## src/rtl/gpu_mem_pkg.sv

```systemverilog
// Shared types and constants for the GPU memory interconnect.
package gpu_mem_pkg;

    typedef enum logic {
        ARB_RR    = 1'b0,
        ARB_FIXED = 1'b1
    } arb_mode_e;

    localparam int MEM_ADDR_W = 32;
    localparam int MEM_DATA_W = 32;

    // One slave-side request as seen by the DRAM port.
    typedef struct packed {
        logic                  we;
        logic [MEM_ADDR_W-1:0] addr;
        logic [MEM_DATA_W-1:0] wdata;
    } mem_req_t;

    // Master ID width; never narrower than one bit.
    function automatic int id_width(input int n);
        return (n > 1) ? $clog2(n) : 1;
    endfunction

endpackage

```

## src/rtl/mem_arbiter_rr_if.sv

```systemverilog
// Bus bundle between the requesting masters, the arbiter and the DRAM port.
interface mem_arbiter_rr_if #(
    parameter int NUM_MASTERS = 4,
    parameter int ADDR_WIDTH  = 32,
    parameter int DATA_WIDTH  = 32
);
    logic [NUM_MASTERS-1:0]                 i_req;
    logic [NUM_MASTERS-1:0]                 i_we;
    logic [NUM_MASTERS-1:0][ADDR_WIDTH-1:0] i_addr;
    logic [NUM_MASTERS-1:0][DATA_WIDTH-1:0] i_wdata;
    logic [NUM_MASTERS-1:0]                 o_gnt;
    logic [NUM_MASTERS-1:0]                 o_rvalid;
    logic [DATA_WIDTH-1:0]                  o_rdata;
    logic                                   o_mem_req;
    logic                                   o_mem_we;
    logic [ADDR_WIDTH-1:0]                  o_mem_addr;
    logic [DATA_WIDTH-1:0]                  o_mem_wdata;
    logic                                   i_mem_ready;
    logic [DATA_WIDTH-1:0]                  i_mem_rdata;

    // Arbiter side.
    modport slave (
        input  i_req, i_we, i_addr, i_wdata, i_mem_ready, i_mem_rdata,
        output o_gnt, o_rvalid, o_rdata, o_mem_req, o_mem_we, o_mem_addr, o_mem_wdata
    );

    // Environment side: masters plus the memory model.
    modport master (
        output i_req, i_we, i_addr, i_wdata, i_mem_ready, i_mem_rdata,
        input  o_gnt, o_rvalid, o_rdata, o_mem_req, o_mem_we, o_mem_addr, o_mem_wdata
    );
endinterface

```

## src/rtl/mem_arbiter_rr_rr_arbiter.sv

```systemverilog
// Grant selection: round-robin with a per-owner grant quota, or fixed priority.
module rr_arbiter
    import gpu_mem_pkg::*;
#(
    parameter int NUM_MASTERS = 4,
    parameter int MAX_GRANTS  = 4,
    parameter int ARB_MODE    = 0,
    localparam int ID_W       = id_width(NUM_MASTERS)
) (
    input  logic                   clk,
    input  logic                   rst_n,
    input  logic [NUM_MASTERS-1:0] req,
    input  logic                   advance,
    output logic [NUM_MASTERS-1:0] gnt,
    output logic [ID_W-1:0]        gnt_id,
    output logic                   gnt_any
);
    localparam int              CNT_W   = $clog2(MAX_GRANTS + 1);
    localparam logic [CNT_W-1:0] CNT_MAX = CNT_W'(MAX_GRANTS);
    localparam logic [ID_W-1:0]  LAST_ID = ID_W'(NUM_MASTERS - 1);
    localparam arb_mode_e        MODE    = arb_mode_e'(ARB_MODE);

    logic [ID_W-1:0]  ptr;
    logic [ID_W-1:0]  start;
    logic [ID_W-1:0]  idx_id;
    logic [CNT_W-1:0] cnt;
    logic             found;
    int               idx;

    // Search origin: the owner keeps priority until its quota is used up.
    always_comb begin
        start = '0;
        if (MODE == ARB_RR) begin
            if (req[ptr] && (cnt < CNT_MAX)) start = ptr;
            else if (ptr == LAST_ID)         start = '0;
            else                             start = ptr + ID_W'(1);
        end
    end

    // Circular scan from the origin; the first requester found wins.
    always_comb begin
        found  = 1'b0;
        gnt_id = '0;
        idx    = 0;
        idx_id = '0;
        for (int i = 0; i < NUM_MASTERS; i++) begin
            idx = int'(start) + i;
            if (idx >= NUM_MASTERS) idx = idx - NUM_MASTERS;
            idx_id = ID_W'(idx);
            if (!found && req[idx_id]) begin
                found  = 1'b1;
                gnt_id = idx_id;
            end
        end
    end

    assign gnt_any = found && advance;
    assign gnt     = gnt_any ? (NUM_MASTERS'(1) << gnt_id) : '0;

    // Owner pointer and saturating consecutive-grant counter.
    always_ff @(posedge clk or negedge rst_n) begin
        if (!rst_n) begin
            ptr <= '0;
            cnt <= '0;
        end else if ((MODE == ARB_RR) && gnt_any) begin
            if (gnt_id == ptr) begin
                if (cnt != CNT_MAX) cnt <= cnt + CNT_W'(1);
            end else begin
                ptr <= gnt_id;
                cnt <= CNT_W'(1);
            end
        end
    end

endmodule

```

## src/rtl/mem_arbiter_rr.sv

```systemverilog
// N-master to one-slave memory arbiter with issue register and read-response routing.
module mem_arbiter_rr
    import gpu_mem_pkg::*;
#(
    parameter int NUM_MASTERS = 4,
    parameter int ADDR_WIDTH  = MEM_ADDR_W,
    parameter int DATA_WIDTH  = MEM_DATA_W,
    parameter int RD_LATENCY  = 2,
    parameter int MAX_GRANTS  = 4,
    parameter int ARB_MODE    = 0
) (
    input  logic             clk,
    input  logic             rst_n,
    mem_arbiter_rr_if.slave  bus
);
    localparam int ID_W = id_width(NUM_MASTERS);

    logic                                 can_load;
    logic                                 accept;
    logic                                 gnt_any;
    logic [NUM_MASTERS-1:0]               gnt;
    logic [ID_W-1:0]                      gnt_id;
    logic [ID_W-1:0]                      issue_id;
    logic [RD_LATENCY-1:0]                pipe_vld;
    logic [RD_LATENCY-1:0][ID_W-1:0]      pipe_id;

    // The issue register refills when empty or when being drained this cycle.
    assign accept   = bus.o_mem_req && bus.i_mem_ready;
    assign can_load = rst_n && (!bus.o_mem_req || bus.i_mem_ready);

    rr_arbiter #(
        .NUM_MASTERS (NUM_MASTERS),
        .MAX_GRANTS  (MAX_GRANTS),
        .ARB_MODE    (ARB_MODE)
    ) u_arb (
        .clk     (clk),
        .rst_n   (rst_n),
        .req     (bus.i_req),
        .advance (can_load),
        .gnt     (gnt),
        .gnt_id  (gnt_id),
        .gnt_any (gnt_any)
    );

    assign bus.o_gnt = gnt;

    // Issue register: captures the granted master's request for the slave.
    always_ff @(posedge clk or negedge rst_n) begin
        if (!rst_n) begin
            bus.o_mem_req   <= 1'b0;
            bus.o_mem_we    <= 1'b0;
            bus.o_mem_addr  <= '0;
            bus.o_mem_wdata <= '0;
            issue_id        <= '0;
        end else if (can_load) begin
            bus.o_mem_req <= gnt_any;
            if (gnt_any) begin
                bus.o_mem_we    <= bus.i_we[gnt_id];
                bus.o_mem_addr  <= bus.i_addr[gnt_id];
                bus.o_mem_wdata <= bus.i_wdata[gnt_id];
                issue_id        <= gnt_id;
            end
        end
    end

    // Response tag pipeline: shifts every cycle, reads carry a valid tag.
    always_ff @(posedge clk or negedge rst_n) begin
        if (!rst_n) begin
            pipe_vld <= '0;
            pipe_id  <= '0;
        end else begin
            pipe_vld[0] <= accept && !bus.o_mem_we;
            pipe_id[0]  <= issue_id;
            for (int i = 1; i < RD_LATENCY; i++) begin
                pipe_vld[i] <= pipe_vld[i-1];
                pipe_id[i]  <= pipe_id[i-1];
            end
        end
    end

    // Response register: route slave read data to the issuing master for one cycle.
    always_ff @(posedge clk or negedge rst_n) begin
        if (!rst_n) begin
            bus.o_rvalid <= '0;
            bus.o_rdata  <= '0;
        end else begin
            bus.o_rvalid <= pipe_vld[RD_LATENCY-1] ? (NUM_MASTERS'(1) << pipe_id[RD_LATENCY-1]) : '0;
            if (pipe_vld[RD_LATENCY-1]) bus.o_rdata <= bus.i_mem_rdata;
        end
    end

    // Grant and response strobes address at most one master.
    a_gnt_onehot: assert property (@(posedge clk) disable iff (!rst_n) $onehot0(bus.o_gnt));
    a_rvalid_onehot: assert property (@(posedge clk) disable iff (!rst_n) $onehot0(bus.o_rvalid));

    // A pending request is held until it is granted.
    for (genvar m = 0; m < NUM_MASTERS; m++) begin : g_req_hold
        a_req_hold: assert property (@(posedge clk) disable iff (!rst_n)
            (bus.i_req[m] && !bus.o_gnt[m]) |=> bus.i_req[m]);
    end

endmodule

```

## src/flat_wrapper.sv

```systemverilog
// flat-port wrapper written by rule: the top's interface ports become plain ports
module mem_arbiter_rr_flat import gpu_mem_pkg::*;
#(
    parameter int NUM_MASTERS = 4,
    parameter int ADDR_WIDTH  = MEM_ADDR_W,
    parameter int DATA_WIDTH  = MEM_DATA_W,
    parameter int RD_LATENCY  = 2,
    parameter int MAX_GRANTS  = 4,
    parameter int ARB_MODE    = 0
)
  (clk, rst_n, bus_i_req, bus_i_we, bus_i_addr, bus_i_wdata, bus_i_mem_ready, bus_i_mem_rdata, bus_o_gnt, bus_o_rvalid, bus_o_rdata, bus_o_mem_req, bus_o_mem_we, bus_o_mem_addr, bus_o_mem_wdata);
  mem_arbiter_rr_if #(.NUM_MASTERS(NUM_MASTERS), .ADDR_WIDTH(ADDR_WIDTH), .DATA_WIDTH(DATA_WIDTH)) bus_i ();
  input  logic clk;
  input  logic rst_n;
  input wire logic [$bits(bus_i.i_req)-1:0] bus_i_req;
  input wire logic [$bits(bus_i.i_we)-1:0] bus_i_we;
  input wire logic [$bits(bus_i.i_addr)-1:0] bus_i_addr;
  input wire logic [$bits(bus_i.i_wdata)-1:0] bus_i_wdata;
  input wire logic [$bits(bus_i.i_mem_ready)-1:0] bus_i_mem_ready;
  input wire logic [$bits(bus_i.i_mem_rdata)-1:0] bus_i_mem_rdata;
  output wire logic [$bits(bus_i.o_gnt)-1:0] bus_o_gnt;
  output wire logic [$bits(bus_i.o_rvalid)-1:0] bus_o_rvalid;
  output wire logic [$bits(bus_i.o_rdata)-1:0] bus_o_rdata;
  output wire logic [$bits(bus_i.o_mem_req)-1:0] bus_o_mem_req;
  output wire logic [$bits(bus_i.o_mem_we)-1:0] bus_o_mem_we;
  output wire logic [$bits(bus_i.o_mem_addr)-1:0] bus_o_mem_addr;
  output wire logic [$bits(bus_i.o_mem_wdata)-1:0] bus_o_mem_wdata;
  assign bus_i.i_req = bus_i_req;
  assign bus_i.i_we = bus_i_we;
  assign bus_i.i_addr = bus_i_addr;
  assign bus_i.i_wdata = bus_i_wdata;
  assign bus_i.i_mem_ready = bus_i_mem_ready;
  assign bus_i.i_mem_rdata = bus_i_mem_rdata;
  assign bus_o_gnt = bus_i.o_gnt;
  assign bus_o_rvalid = bus_i.o_rvalid;
  assign bus_o_rdata = bus_i.o_rdata;
  assign bus_o_mem_req = bus_i.o_mem_req;
  assign bus_o_mem_we = bus_i.o_mem_we;
  assign bus_o_mem_addr = bus_i.o_mem_addr;
  assign bus_o_mem_wdata = bus_i.o_mem_wdata;
  mem_arbiter_rr #(.NUM_MASTERS(NUM_MASTERS), .ADDR_WIDTH(ADDR_WIDTH), .DATA_WIDTH(DATA_WIDTH), .RD_LATENCY(RD_LATENCY), .MAX_GRANTS(MAX_GRANTS), .ARB_MODE(ARB_MODE)) u_core (.clk(clk), .rst_n(rst_n), .bus(bus_i));
endmodule
```

## config.mk

```make
export PLATFORM = asap7
export DESIGN_NAME = mem_arbiter_rr_flat
export DESIGN_NICKNAME = d
export VERILOG_FILES = /design/src/rtl/gpu_mem_pkg.sv /design/src/rtl/mem_arbiter_rr_if.sv /design/src/rtl/mem_arbiter_rr_rr_arbiter.sv /design/src/rtl/mem_arbiter_rr.sv /design/src/flat_wrapper.sv
export SDC_FILE = /design/constraint.sdc
export NUM_CORES = 1
export LEC_CHECK = 0
export BUFFER_PORTS_ARGS = -buffer_cell BUFx2_ASAP7_75t_R
export CORE_MARGIN = 0.5
export CORE_UTILIZATION = 48
export CORNER = TC
export DETAILED_ROUTE_END_ITERATION = 8
export GPL_ROUTABILITY_DRIVEN = 0
export PLACE_DENSITY_LB_ADDON = 0.05
export SLEW_MARGIN = 40
export SYNTH_ARGS = -nofsm -noshare
export SYNTH_HDL_FRONTEND = slang
export SYNTH_SLANG_ARGS = --single-unit
```

## constraint.sdc

```tcl
# times in ps, capacitances in fF
create_clock -name clk -period 935 [get_ports clk]
set_clock_uncertainty 10 [all_clocks]
set_input_delay 187 -clock clk [delete_from_list [all_inputs] [get_ports clk]]
set_output_delay 187 -clock clk [all_outputs]
set_load 5 [all_outputs]
```

## asap7_excerpts/config.mk

```make
# From asap7/config.mk (excerpt)
# A value set with ?= is a default, which the design's own settings replace.
export DONT_USE_CELLS          = *x1p*_ASAP7* *xp*_ASAP7*
export DONT_USE_CELLS          += SDF* ICG*
export MIN_ROUTING_LAYER       ?= M2
export MIN_CLK_ROUTING_LAYER   ?= M4
export MAX_ROUTING_LAYER       ?= M7
```

## asap7_excerpts/tech.lef

```lef
# From asap7/lef/asap7_tech_1x_201209.lef (excerpt)
LAYER M1
  TYPE ROUTING ;
  DIRECTION VERTICAL ;
  PITCH 0.036 ;
  WIDTH 0.018 ;
END M1
LAYER M2
  TYPE ROUTING ;
  DIRECTION HORIZONTAL ;
  WIDTH 0.018 ;
  PITCH 0.045 0.036 ;
END M2
LAYER M3
  TYPE ROUTING ;
  DIRECTION VERTICAL ;
  PITCH 0.036 ;
  WIDTH 0.018 ;
END M3
LAYER M4
  TYPE ROUTING ;
  DIRECTION HORIZONTAL ;
  PITCH 0.048 ;
  WIDTH 0.024 ;
END M4
LAYER M5
  TYPE ROUTING ;
  DIRECTION VERTICAL ;
  PITCH 0.048 ;
  WIDTH 0.024 ;
END M5
LAYER M6
  TYPE ROUTING ;
  DIRECTION HORIZONTAL ;
  PITCH 0.064 ;
  WIDTH 0.032 ;
END M6
LAYER M7
  TYPE ROUTING ;
  DIRECTION VERTICAL ;
  PITCH 0.064 ;
  WIDTH 0.032 ;
  TYPE ROUTING ;
  DIRECTION VERTICAL ;
END M7
# From asap7/lef/asap7sc7p5t_28_R_1x_220121a.lef (excerpt)
SITE asap7sc7p5t
  CLASS CORE ;
  SIZE 0.054 BY 0.270 ;
END asap7sc7p5t
```

## asap7_excerpts/setRC.tcl

```tcl
# From asap7/setRC.tcl (excerpt)
# Resistance in kohm and capacitance in fF, per um of wire. Final timing uses extracted values instead.
set_layer_rc -layer M2 -resistance 4.62311E-02 -capacitance 1.84542E-01
set_layer_rc -layer M3 -resistance 3.63251E-02 -capacitance 1.53955E-01
set_layer_rc -layer M4 -resistance 2.03083E-02 -capacitance 1.89434E-01
set_layer_rc -layer M5 -resistance 1.93005E-02 -capacitance 1.71593E-01
set_layer_rc -layer M6 -resistance 1.18619E-02 -capacitance 1.76146E-01
set_layer_rc -layer M7 -resistance 1.25311E-02 -capacitance 1.47030E-01
set_wire_rc -signal -resistance 3.23151E-02 -capacitance 1.73323E-01
set_wire_rc -clock -resistance 5.13971E-02 -capacitance 1.44549E-01
```

## asap7_excerpts/cells.lib

```liberty
/* Parts of the Liberty data used for synthesis and timing (excerpt, values as in the source).
   Cells: for some kinds of gate, the type with the most total area after synthesis (run 1). It also
   covers part of the worst setup path after synthesis (run 1). Some of that path's arcs have their
   delay table, with only the index points near the path's slews and loads. Where several tables fit
   an arc's edges, the slowest sets its delay; tables that set no delay on this path are left out.
   The other tables are samples, cut to their first index points. Units and nominal conditions, the
   same in each file, are given once. Other cells, attributes and tables are omitted. */
/* asap7/lib/NLDM/asap7sc7p5t_AO_RVT_TT_nldm_211120.lib.gz */
library (asap7sc7p5t_AO_RVT_TT_nldm_211120) {
  delay_model : table_lookup;
  capacitive_load_unit (1,ff);
  leakage_power_unit : "1pW";
  time_unit : "1ps";
  voltage_unit : "1V";
  nom_temperature : 25;
  nom_voltage : 0.7;
  operating_conditions (PVT_0P7V_25C) {
    process : 1;
    temperature : 25;
    voltage : 0.7;
  }
  lu_table_template (delay_template_7x7_x1) {
    variable_1 : input_net_transition;
    variable_2 : total_output_net_capacitance;
  }
  power_lut_template (power_template_7x7_x1) {
    variable_1 : input_transition_time;
    variable_2 : total_output_net_capacitance;
  }
  cell (AO21x1_ASAP7_75t_R) {
    area : 0.08748;
    leakage_power () {
      value : 121.333;
    }
    pin (Y) {
      direction : output;
      function : "(A1 * A2) + (B)";
      internal_power () {
        related_pin : "B";
        when : "(!A1 * !A2)";
        rise_power (power_template_7x7_x1) {
          index_1 ("5, 10, 20");
          index_2 ("0.72, 1.44");
          values ( \
            "0.101072, 0.105126", \
            "0.096912, 0.100737", \
            "0.092836, 0.0960597" \
          );
        }
      }
    }
    pin (A1) {
      direction : input;
      capacitance : 0.556025;
    }
    pin (A2) {
      direction : input;
      capacitance : 0.57002;
    }
    pin (B) {
      direction : input;
      capacitance : 0.570737;
    }
  }
  cell (AOI22x1_ASAP7_75t_R) {
    area : 0.1458;
    pin (Y) {
      direction : output;
      function : "(!A1 * !B1) + (!A1 * !B2) + (!A2 * !B1) + (!A2 * !B2)";
      timing () {
        related_pin : "A2";
        timing_sense : negative_unate;
        timing_type : combinational;
        when : "(A1 * !B1 * B2)";
        cell_rise (delay_template_7x7_x1) {
          index_1 ("20, 40, 80");
          index_2 ("2.88, 5.76, 11.52, 23.04");
          values ( \
            "24.661, 35.9569, 58.3573, 102.889", \
            "31.2411, 42.7246, 65.1751, 109.65", \
            "40.9918, 55.3577, 78.5256, 122.99" \
          );
        }
      }
    }
    pin (A1) {
      direction : input;
      capacitance : 1.07125;
    }
    pin (A2) {
      direction : input;
      capacitance : 1.20547;
    }
    pin (B1) {
      direction : input;
      capacitance : 0.977455;
    }
    pin (B2) {
      direction : input;
      capacitance : 1.12135;
    }
  }
}
/* asap7/lib/NLDM/asap7sc7p5t_INVBUF_RVT_TT_nldm_220122.lib.gz */
library (asap7sc7p5t_INVBUF_RVT_TT_nldm_211120) {
  lu_table_template (delay_template_7x7_x1) {
    variable_1 : input_net_transition;
    variable_2 : total_output_net_capacitance;
  }
  cell (BUFx2_ASAP7_75t_R) {
    area : 0.0729;
    pin (Y) {
      direction : output;
      function : "A";
      timing () {
        related_pin : "A";
        timing_sense : positive_unate;
        timing_type : combinational;
        cell_fall (delay_template_7x7_x1) {
          index_1 ("5, 10, 20");
          index_2 ("5.76, 11.52");
          values ( \
            "26.7805, 36.4587", \
            "28.4881, 38.1668", \
            "32.0155, 41.7962" \
          );
        }
      }
    }
    pin (A) {
      direction : input;
      capacitance : 0.534279;
    }
  }
  cell (INVx1_ASAP7_75t_R) {
    area : 0.04374;
    leakage_power () {
      value : 51.1588;
    }
    pin (Y) {
      direction : output;
      function : "!A";
      timing () {
        related_pin : "A";
        timing_sense : negative_unate;
        timing_type : combinational;
        cell_rise (delay_template_7x7_x1) {
          index_1 ("10, 20");
          index_2 ("2.88, 5.76");
          values ( \
            "17.3129, 28.738", \
            "21.1646, 32.4575" \
          );
        }
      }
    }
    pin (A) {
      direction : input;
      capacitance : 0.619928;
    }
  }
}
/* asap7/lib/NLDM/asap7sc7p5t_OA_RVT_TT_nldm_211120.lib.gz */
library (asap7sc7p5t_OA_RVT_TT_nldm_211120) {
  lu_table_template (delay_template_7x7_x1) {
    variable_1 : input_net_transition;
    variable_2 : total_output_net_capacitance;
  }
  cell (OA33x2_ASAP7_75t_R) {
    area : 0.1458;
    pin (Y) {
      direction : output;
      function : "(A1 * B1) + (A1 * B2) + (A1 * B3) + (A2 * B1) + (A2 * B2) + (A2 * B3) + (A3 * B1) + (A3 * B2) + (A3 * B3)";
      timing () {
        related_pin : "B3";
        timing_sense : positive_unate;
        timing_type : combinational;
        when : "(A1 * !A2 * !A3 * !B1 * !B2)";
        cell_fall (delay_template_7x7_x1) {
          index_1 ("5, 10, 20");
          index_2 ("1.44, 2.88, 5.76");
          values ( \
            "35.9379, 40.6315, 47.9038", \
            "37.1345, 41.8662, 49.0866", \
            "39.6282, 44.3079, 51.5717" \
          );
        }
      }
    }
    pin (A1) {
      direction : input;
      capacitance : 0.515753;
    }
    pin (A2) {
      direction : input;
      capacitance : 0.48583;
    }
    pin (A3) {
      direction : input;
      capacitance : 0.550441;
    }
    pin (B1) {
      direction : input;
      capacitance : 0.548862;
    }
    pin (B2) {
      direction : input;
      capacitance : 0.529477;
    }
    pin (B3) {
      direction : input;
      capacitance : 0.585068;
    }
  }
}
/* asap7/lib/NLDM/asap7sc7p5t_SEQ_RVT_TT_nldm_220123.lib */
library (asap7sc7p5t_SEQ_RVT_TT_nldm_220123) {
  power_lut_template (passive_power_template_7x1) {
    variable_1 : input_transition_time;
  }
  cell (DFFASRHQNx1_ASAP7_75t_R) {
    area : 0.37908;
    leakage_power () {
      value : 288.555;
    }
    pin (QN) {
      direction : output;
      function : "IQN";
    }
    pin (CLK) {
      direction : input;
      capacitance : 0.462899;
      internal_power () {
        when : "(!D * !RESETN * !SETN * !QN)";
        rise_power (passive_power_template_7x1) {
          index_1 ("5, 10, 20");
          values ( \
            "0.267014, 0.264108, 0.259228" \
          );
        }
      }
    }
    pin (D) {
      direction : input;
      capacitance : 0.561679;
    }
    pin (RESETN) {
      direction : input;
      capacitance : 0.73979;
    }
    pin (SETN) {
      direction : input;
      capacitance : 1.07945;
    }
    ff (IQN,IQNN) {
      clear : "!SETN";
      clocked_on : "CLK";
      next_state : "!D";
      preset : "!RESETN";
    }
  }
}
/* asap7/lib/NLDM/asap7sc7p5t_SIMPLE_RVT_TT_nldm_211120.lib.gz */
library (asap7sc7p5t_SIMPLE_RVT_TT_nldm_211120) {
  lu_table_template (delay_template_7x7_x1) {
    variable_1 : input_net_transition;
    variable_2 : total_output_net_capacitance;
  }
  cell (AND2x2_ASAP7_75t_R) {
    area : 0.08748;
    leakage_power () {
      value : 149.786;
    }
    pin (Y) {
      direction : output;
      function : "(A * B)";
    }
    pin (A) {
      direction : input;
      capacitance : 0.483326;
    }
    pin (B) {
      direction : input;
      capacitance : 0.526322;
    }
  }
  cell (NOR2x1_ASAP7_75t_R) {
    area : 0.08748;
    pin (Y) {
      direction : output;
      function : "(!A * !B)";
      timing () {
        related_pin : "B";
        timing_sense : negative_unate;
        timing_type : combinational;
        cell_fall (delay_template_7x7_x1) {
          index_1 ("40, 80");
          index_2 ("1.44, 2.88");
          values ( \
            "19.5744, 26.2043", \
            "25.9605, 35.1044" \
          );
        }
      }
    }
    pin (A) {
      direction : input;
      capacitance : 1.00136;
    }
    pin (B) {
      direction : input;
      capacitance : 1.01718;
    }
  }
  cell (XNOR2x2_ASAP7_75t_R) {
    area : 0.16038;
    pin (Y) {
      direction : output;
      function : "(A * B) + (!A * !B)";
      timing () {
        related_pin : "B";
        timing_sense : negative_unate;
        timing_type : combinational;
        when : "!A";
        cell_fall (delay_template_7x7_x1) {
          index_1 ("40, 80, 160");
          index_2 ("2.88, 5.76");
          values ( \
            "45.8018, 51.7357", \
            "51.4048, 57.3205", \
            "59.3283, 65.2642" \
          );
        }
      }
    }
    pin (A) {
      direction : input;
      capacitance : 0.972655;
    }
    pin (B) {
      direction : input;
      capacitance : 0.940348;
    }
  }
}
```

# Use of the excerpt's cells after synthesis (run 1)
synth_cells_by_type:
  columns: ["cell", "count", "total_area_um2"]
  rows:
  - ["DFFASRHQNx1", 115, 43.594]
  - ["AO21x1", 99, 8.661]
  - ["AND2x2", 89, 7.786]
  - ["INVx1", 133, 5.817]
  - ["BUFx2", 46, 3.353]
  - ["XNOR2x2", 5, 0.802]
  - ["NOR2x1", 7, 0.612]
  - ["AOI22x1", 1, 0.146]
  - ["OA33x2", 1, 0.146]
  - ["types not in the excerpt (27)", 315, 37.777]
  - ["total", 811, 108.694]

# Cell delays on the worst setup path before layout (run 1)
# OpenSTA, ideal clock, no wires.
synth_launch:
  path_kind: "input -> output"
  port_arrival_ps: 187.0
synth_path_arcs:
  columns: ["cell", "arc", "edges", "in_slew_ps", "load_cap_fF", "arc_delay_ps", "t_out_ps"]
  rows:
  - ["BUFx3", "A to Y", "fall to fall", 0.0, 5.34, 20.4, 207.4]
  - ["INVx1", "A to Y", "fall to rise", 16.6, 3.18, 21.0, 228.4]
  - ["OAI21x1", "A2 to Y", "rise to fall", 31.1, 2.56, 19.1, 247.5]
  - ["AOI22x1", "A2 to Y", "fall to rise", 23.9, 6.35, 39.6, 287.1]
  - ["XNOR2x2", "B to Y", "rise to fall", 64.1, 3.49, 50.4, 337.5]
  - ["OA33x2", "B3 to Y", "fall to fall", 19.3, 1.12, 38.4, 375.9]
  - ["OA22x2", "B2 to Y", "fall to fall", 15.8, 3.19, 33.7, 409.6]
  - ["OAI21x1", "A1 to Y", "fall to rise", 17.8, 5.23, 32.1, 441.7]
  - ["NOR2x1", "B to Y", "rise to fall", 53.4, 2.19, 25.6, 467.3]
  - ["BUFx6f", "A to Y", "fall to fall", 27.3, 6.90, 26.5, 493.8]
  - ["BUFx2", "A to Y", "fall to fall", 13.0, 8.96, 34.9, 528.7]
  - ["AND2x2", "B to Y", "fall to fall", 34.1, 5.00, 36.0, 564.7]
synth_capture:
  arrival_ps: 564.7
  t_required_ps: 738.0
  path_slack_ps: 173.3

==> run_results.csv, run 1 <==
group,metric,value,unit
detailed_routing,ant_nets,0,
critical_path,crit_path_frequent_cell,"AND2x2",
detailed_routing,drc,0,
detailed_routing,drt_pass1_iterations,4,
flow_run,drv_cap,0,
layout,layout_common_cells,"BUFx2 (403), INVx1 (132), DFFASRHQNx1 (115), TIEHIx1 (115), AO21x1 (99)",
critical_path,end_kind,"output pin",
floorplan,num_io_pins,405,
detailed_routing,wl,2.956,mm
clocking,clk_pin_slew_worst_paths,16,ps
layout,instances_no_fill,1430,
critical_path,cpPeakStageDelay,102,ps
place,dp_hpwl,2.241,mm
timing,period_share,92.44,%
timing,tns,0,ps
grt,use_m3,24.24,%
timing,max_slew.worst_pin.slew,128.3,ps
clocking,cts_buffer_depth,2,
grt,grt_busiest_layer,"M2",
detailed_routing,routed-wl-m3,1.283,mm
layout,finalInstanceArea,150.5,um2
floorplan,rows,55,
critical_path,cp_slowest_cell,"DFFASRHQNx1",
layout,drive_gt1_share,50.91,%
logic_synthesis,ys_warn_count,1,
logic_synthesis,synth_ff_type,"DFFASRHQNx1",
timing,slew_viol_final,0,
floorplan,die_area,257.5,um2
grt,grtUsagem4,5.783,%
critical_path,path_max_fanout,32,
place,numPortBuffers,404,
floorplan,initial_core_util,48.93,%
grt,grt-ovfl-total,0,
floorplan,design.core.area,222.1,um2
timing,min_period,864.3,ps
place,dp_cells,1392,
grt,m2_usage,29.99,%
detailed_routing,wl_m4,398,um
clocking,tritoncts,"done",
critical_path,crit_chain,"INVx1 > AND2x2 > AOI22x1 > XNOR2x2 > OA33x2 > OA22x2 > OAI21x1 > NOR2x1 > BUFx3 > AND2x2 > BUFx2",
detailed_routing,wl_per_cell,2.067,um
timing,grt_setup_unrepaired,"no",
timing,setup_viol,0,
grt,grt_pass1_wl,4.610,mm
clocking,cts.htree.levels,4,
timing,fmax,1.157,GHz
logic_synthesis,synth.distinct_cells,36,
detailed_routing,wl_m2,951,um
clocking,cts_resized,0,
detailed_routing,viasPerCell,6.945,
outcome,status,"completed",
layout,nNetsFinal,1606,
critical_path,critPathBufInv,3,
clocking,clock-sinks,115,
grt,grt_pass1_vias,9287,
clocking,cts_buffers,17,
clocking,clock_latency,83,ps
clocking,cts_setup_buffers,0,
detailed_routing,drtIter0Drc,266,
grt,grt_use_total,13.79,%
logic_synthesis,syn_inst,811,
critical_path,cp.required,738,ps
layout,final_common_cell,"BUFx2",
layout,antenna_cells,0,
logic_synthesis,ys_ff_latch,115,
critical_path,cp_top_family,"compound AO/OA/AOI/OAI gates",
clocking,hold_buffers,0,
logic_synthesis,avgSynthCellArea,0.1340,um2
clocking,clockRootBuffer,"BUFx4",
worst_hold_path,hold_class,"flip-flop to flip-flop",
timing,finalHoldViolations,0,
grt,grt_max_degree,74,
floorplan,die_h,16.05,um
timing,slew_headroom,59.90,%
logic_synthesis,syn_area,108.7,um2
floorplan,dieWidth,16.05,um
logic_synthesis,async_reset_ff_share,100.0,%
critical_path,cp-start-kind,"flip-flop",
layout,syn2layout_area_growth,38.46,%
layout,nFillCells,1305,
logic_synthesis,yosysSeqAreaShare,40.11,%
place,placed_cell_area,143.4,um2
critical_path,critPathArrivalTime,667,ps
detailed_routing,vias,9931,
critical_path,crit_type,"flip-flop to output pin",
metal layers:
| layer | share of wire [%] | vias to the layer above |
|---|---|---|
| M1 | - | 3709 |
| M4 | 13 | 313 |
| M5 | 11 | 4 |
| M2 | 32 | 5059 |
| M3 | 43 | 842 |
| M7 | 0 | - |
| M6 | 0 | 4 |
cells in the mapped netlist (5+ instances only):
cell type | instances | area, um2
AND2x2 | 89 | 7.786
OR2x2 | 16 | 1.400
XNOR2x2 | 5 | 0.8019
OAI21x1 | 19 | 2.216
OA21x2 | 45 | 4.593
AO21x1 | 99 | 8.661
INVx1 | 133 | 5.817
BUFx3 | 11 | 0.9623
NOR2x1 | 7 | 0.6124
AO221x1 | 55 | 8.019
AND3x1 | 15 | 1.312
AOI21x1 | 6 | 0.6998
AOI221x1 | 13 | 2.654
NAND2x1 | 22 | 1.925
BUFx2 | 46 | 3.353
OA211x2 | 46 | 5.365
OR3x1 | 5 | 0.4374
BUFx6f | 8 | 1.166
OR4x1 | 5 | 0.5103
AO22x1 | 33 | 4.330
DFFASRHQNx1 | 115 | 43.59
kinds of logic (layout without fill, tap and decap cells):
family | after synthesis | in the layout | share of synthesized area, %
AOI/OAI and AO/OA | 324 | 324 | 34.78
buffers and inverters | 199 | 594 | 10.48
and+or+nand+nor | 167 | 167 | 13.86
DFF | 115 | 115 | 40.11
xor gates and xnor gates | 5 | 5 | 0.7378
other | 1 | 115 | 0.04024
state kept, by name, indices dropped and copies added, names as in the netlist:
signal,cells
u_core.pipe_id,4
u_core.bus.o_mem_wdata,32
u_core.u_arb.ptr,2
u_core.bus.o_mem_addr,32
u_core.issue_id,2
u_core.pipe_vld,2
u_core.u_arb.cnt,3
u_core.bus.o_rvalid,4
u_core.bus.o_mem_we,1
u_core.bus.o_rdata,32
u_core.bus.o_mem_req,1
metrics by stage:
stage	utilization, %	setup WS, ps	hold WS [ps]
floorplan	-	173.3	36.63
global placement	63.85	91.10	36.86
detailed placement	64.56	90.87	37.38
CTS	67.16	52.77	31.00
global route	67.75	41.82	33.16
finish	67.75	70.72	31.39
cell type report:
class	count	area, um2	area share, %
sequential	115	43.59	28.97
clock buffer	19	3.776	2.509
multi-input combinational	496	53.67	35.66
tie	115	5.030	3.342
clock inverter	13	2.012	1.337
inverter	134	5.919	3.933
tap	110	3.208	2.131
timing repair buffer	428	33.29	22.12
worst paths after layout:
path / startpoint / endpoint / slack (ps) / depth (start not counted)
max reg2reg: u_core.u_arb.ptr[1] / u_core.bus.o_mem_wdata[0] / 309 / 11
min reg2reg: u_core.pipe_id[0] / u_core.pipe_id[2] / 31 / 1
min in group asynchronous: rst_n / u_core.bus.o_mem_wdata[11] / 86 / 1
max in group asynchronous: rst_n / u_core.bus.o_mem_addr[4] / 680 / 4
min: u_core.pipe_id[0] / u_core.pipe_id[2] / 31 / 1
max: u_core.u_arb.ptr[1] / bus_o_gnt[0] / 71 / 11
Power of run 1 is not shown: default switching activity piles up to over one toggle a cycle in this logic, so the estimate is an artifact.
==> inputs of run 2 (changes only) <==
--- a/constraint.sdc
+++ b/constraint.sdc
@@ -5,2 +5,2 @@
 set_output_delay 187 -clock clk [all_outputs]
-set_load 5 [all_outputs]
+set_load 0.5 [all_outputs]
==> run_results.csv, run 2 (synthesis gave the netlist of run 1 again) <==
group,metric,value,unit
outcome,status,"completed",
critical_path,cp-start-kind,"flip-flop",
timing,slew_viol_final,0,
timing,setup_viol,0,
floorplan,dieWidth,16.05,um
timing,setup_slack,87.42,ps
place,numPortBuffers,404,
worst_hold_path,whs_endpoint,"u_core.pipe_id[3]",
clocking,cts_buffer_depth,2,
clocking,cts.htree.levels,4,
critical_path,crit_chain,"INVx1 > AND2x2 > AOI22x1 > XNOR2x2 > OA33x2 > OR4x1 > NAND2x1 > NOR2x1 > AND2x4 > BUFx2",
floorplan,die_area,257.5,um2
detailed_routing,vias,9924,
clocking,cts_resized,0,
timing,slew_headroom,52.42,%
critical_path,cp_top_family,"simple AND/OR/NAND/NOR gates",
detailed_routing,drt_pass1_iterations,4,
floorplan,num_io_pins,405,
clocking,tritoncts,"done",
layout,layout_common_cells,"BUFx2 (403), INVx1 (132), DFFASRHQNx1 (115), TIEHIx1 (115), AO21x1 (99)",
layout,multiInputGateArea,53.67,um2
clocking,cts_buffers,17,
layout,nFillCells,1279,
detailed_routing,wl_m4,361,um
layout,nNetsFinal,1604,
critical_path,reg2reg_to,"u_core.bus.o_mem_addr[30]",
critical_path,r2r_cells,11,
critical_path,cp.required,738,ps
clocking,clockRootBuffer,"BUFx4",
timing,finalHoldViolations,0,
floorplan,design.core.area,222.1,um2
detailed_routing,drc,0,
layout,drive_gt1_share,50.83,%
worst_hold_path,min_from,"u_core.pipe_id[1]",
detailed_routing,ant_nets,0,
place,place_ws,109.2,ps
critical_path,cp_slowest_cell,"DFFASRHQNx1",
critical_path,critPathArrivalTime,651,ps
floorplan,die_h,16.05,um
detailed_routing,wl_per_cell,2.085,um
critical_path,r2r-start,"u_core.u_arb.ptr[1]",
clocking,clock-sinks,115,
worst_hold_path,hold_class,"flip-flop to flip-flop",
detailed_routing,wl,2.977,mm
timing,period_share,90.65,%
critical_path,end_kind,"output pin",
place,dp_hpwl,2.244,mm
clocking,clk_pin_slew_worst_paths,15,ps
timing,min_period,847.6,ps
layout,antenna_cells,0,
detailed_routing,viasPerCell,6.950,
detailed_routing,drtIter0Drc,285,
flow_run,drv_cap,0,
timing,tns,0,ps
grt,grt_max_degree,74,
layout,finalInstanceArea,150.1,um2
clocking,hold_buffers,0,
grt,grt_pass1_vias,9465,
timing,max_slew.worst_pin.slew,152.3,ps
layout,top_regs,"u_core.bus.o_mem_addr (32), u_core.bus.o_mem_wdata (32), u_core.bus.o_rdata (32)",
critical_path,path_max_fanout,32,
clocking,clock_latency,84,ps
grt,grt_pass1_wl,4.640,mm
critical_path,critPathBufInv,2,
floorplan,initial_core_util,48.93,%
detailed_routing,routed-wl-m3,1.356,mm
grt,grt-ovfl-total,0,
critical_path,cpPeakStageDelay,102,ps
grt,grt_use_total,13.97,%
layout,final_common_cell,"BUFx2",
layout,regArea,43.59,um2
critical_path,r2r_setup_slack,310,ps
layout,syn2layout_area_growth,38.08,%
worst_hold_path,hold-path-cell-count,1,
clocking,cts_setup_buffers,0,
timing,fmax,1.180,GHz
place,placed_cell_area,143.7,um2
timing,grt_setup_unrepaired,"no",
critical_path,crit_type,"flip-flop to output pin",
detailed_routing,wl_m2,987,um
floorplan,rows,55,
run 2: metal layers:
| layer | vias up | part of all wire, % | GRT usage (%) |
|---|---|---|---|
| M4 | 302 | 12 | 5.147 |
| M2 | 5082 | 33 | 30.47 |
| M6 | 0 | 0 | 0 |
| M5 | 0 | 9.1 | 7.607 |
| M1 | 3705 | - | - |
| M7 | - | 0 | 0 |
| M3 | 835 | 46 | 26.12 |
run 2: how the worst max path moves through the flow:
stage	end	slack, ps	start	cells after the start
after floorplan	bus_o_gnt[0]	182	bus_i_req[1]	12
after global placement	bus_o_gnt[1]	111	bus_i_req[2]	11
after detailed placement	bus_o_gnt[1]	109	bus_i_req[1]	11
after CTS	bus_o_gnt[1]	71	u_core.u_arb.ptr[0]	10
after global routing	bus_o_gnt[1]	60	u_core.u_arb.ptr[1]	10
final	bus_o_gnt[1]	87	u_core.u_arb.ptr[1]	10
run 2: through the flow:
step / cells / utilization, % / hold WS, ps
global route: 1428 / 67.57 / 33.60
floorplan: 925 / - / 36.63
finish: 1428 / 67.57 / 32.51
CTS: 1424 / 67.24 / 32.77
global placement: 1385 / 63.88 / 36.73
detailed placement: 1392 / 64.70 / 37.26
run 2: area by class of cell:
cell class,count,share of cell area (%)
clock inverter,14,1.379
tap,110,2.137
tie,115,3.351
multi-input combinational,496,35.76
timing repair buffer,426,22.00
clock buffer,18,2.380
sequential,115,29.05
inverter,134,3.944
run 2: worst register-to-register path, delay by kind of cell (launching register included):
kind	cells	stage delay, ps
DFF	1	102
and+or+nand+nor	4	171
buffers and inverters	2	130
xor gates and xnor gates	1	53
AOI/OAI and AO/OA	4	150
Power of run 2 is left out for the same reason.
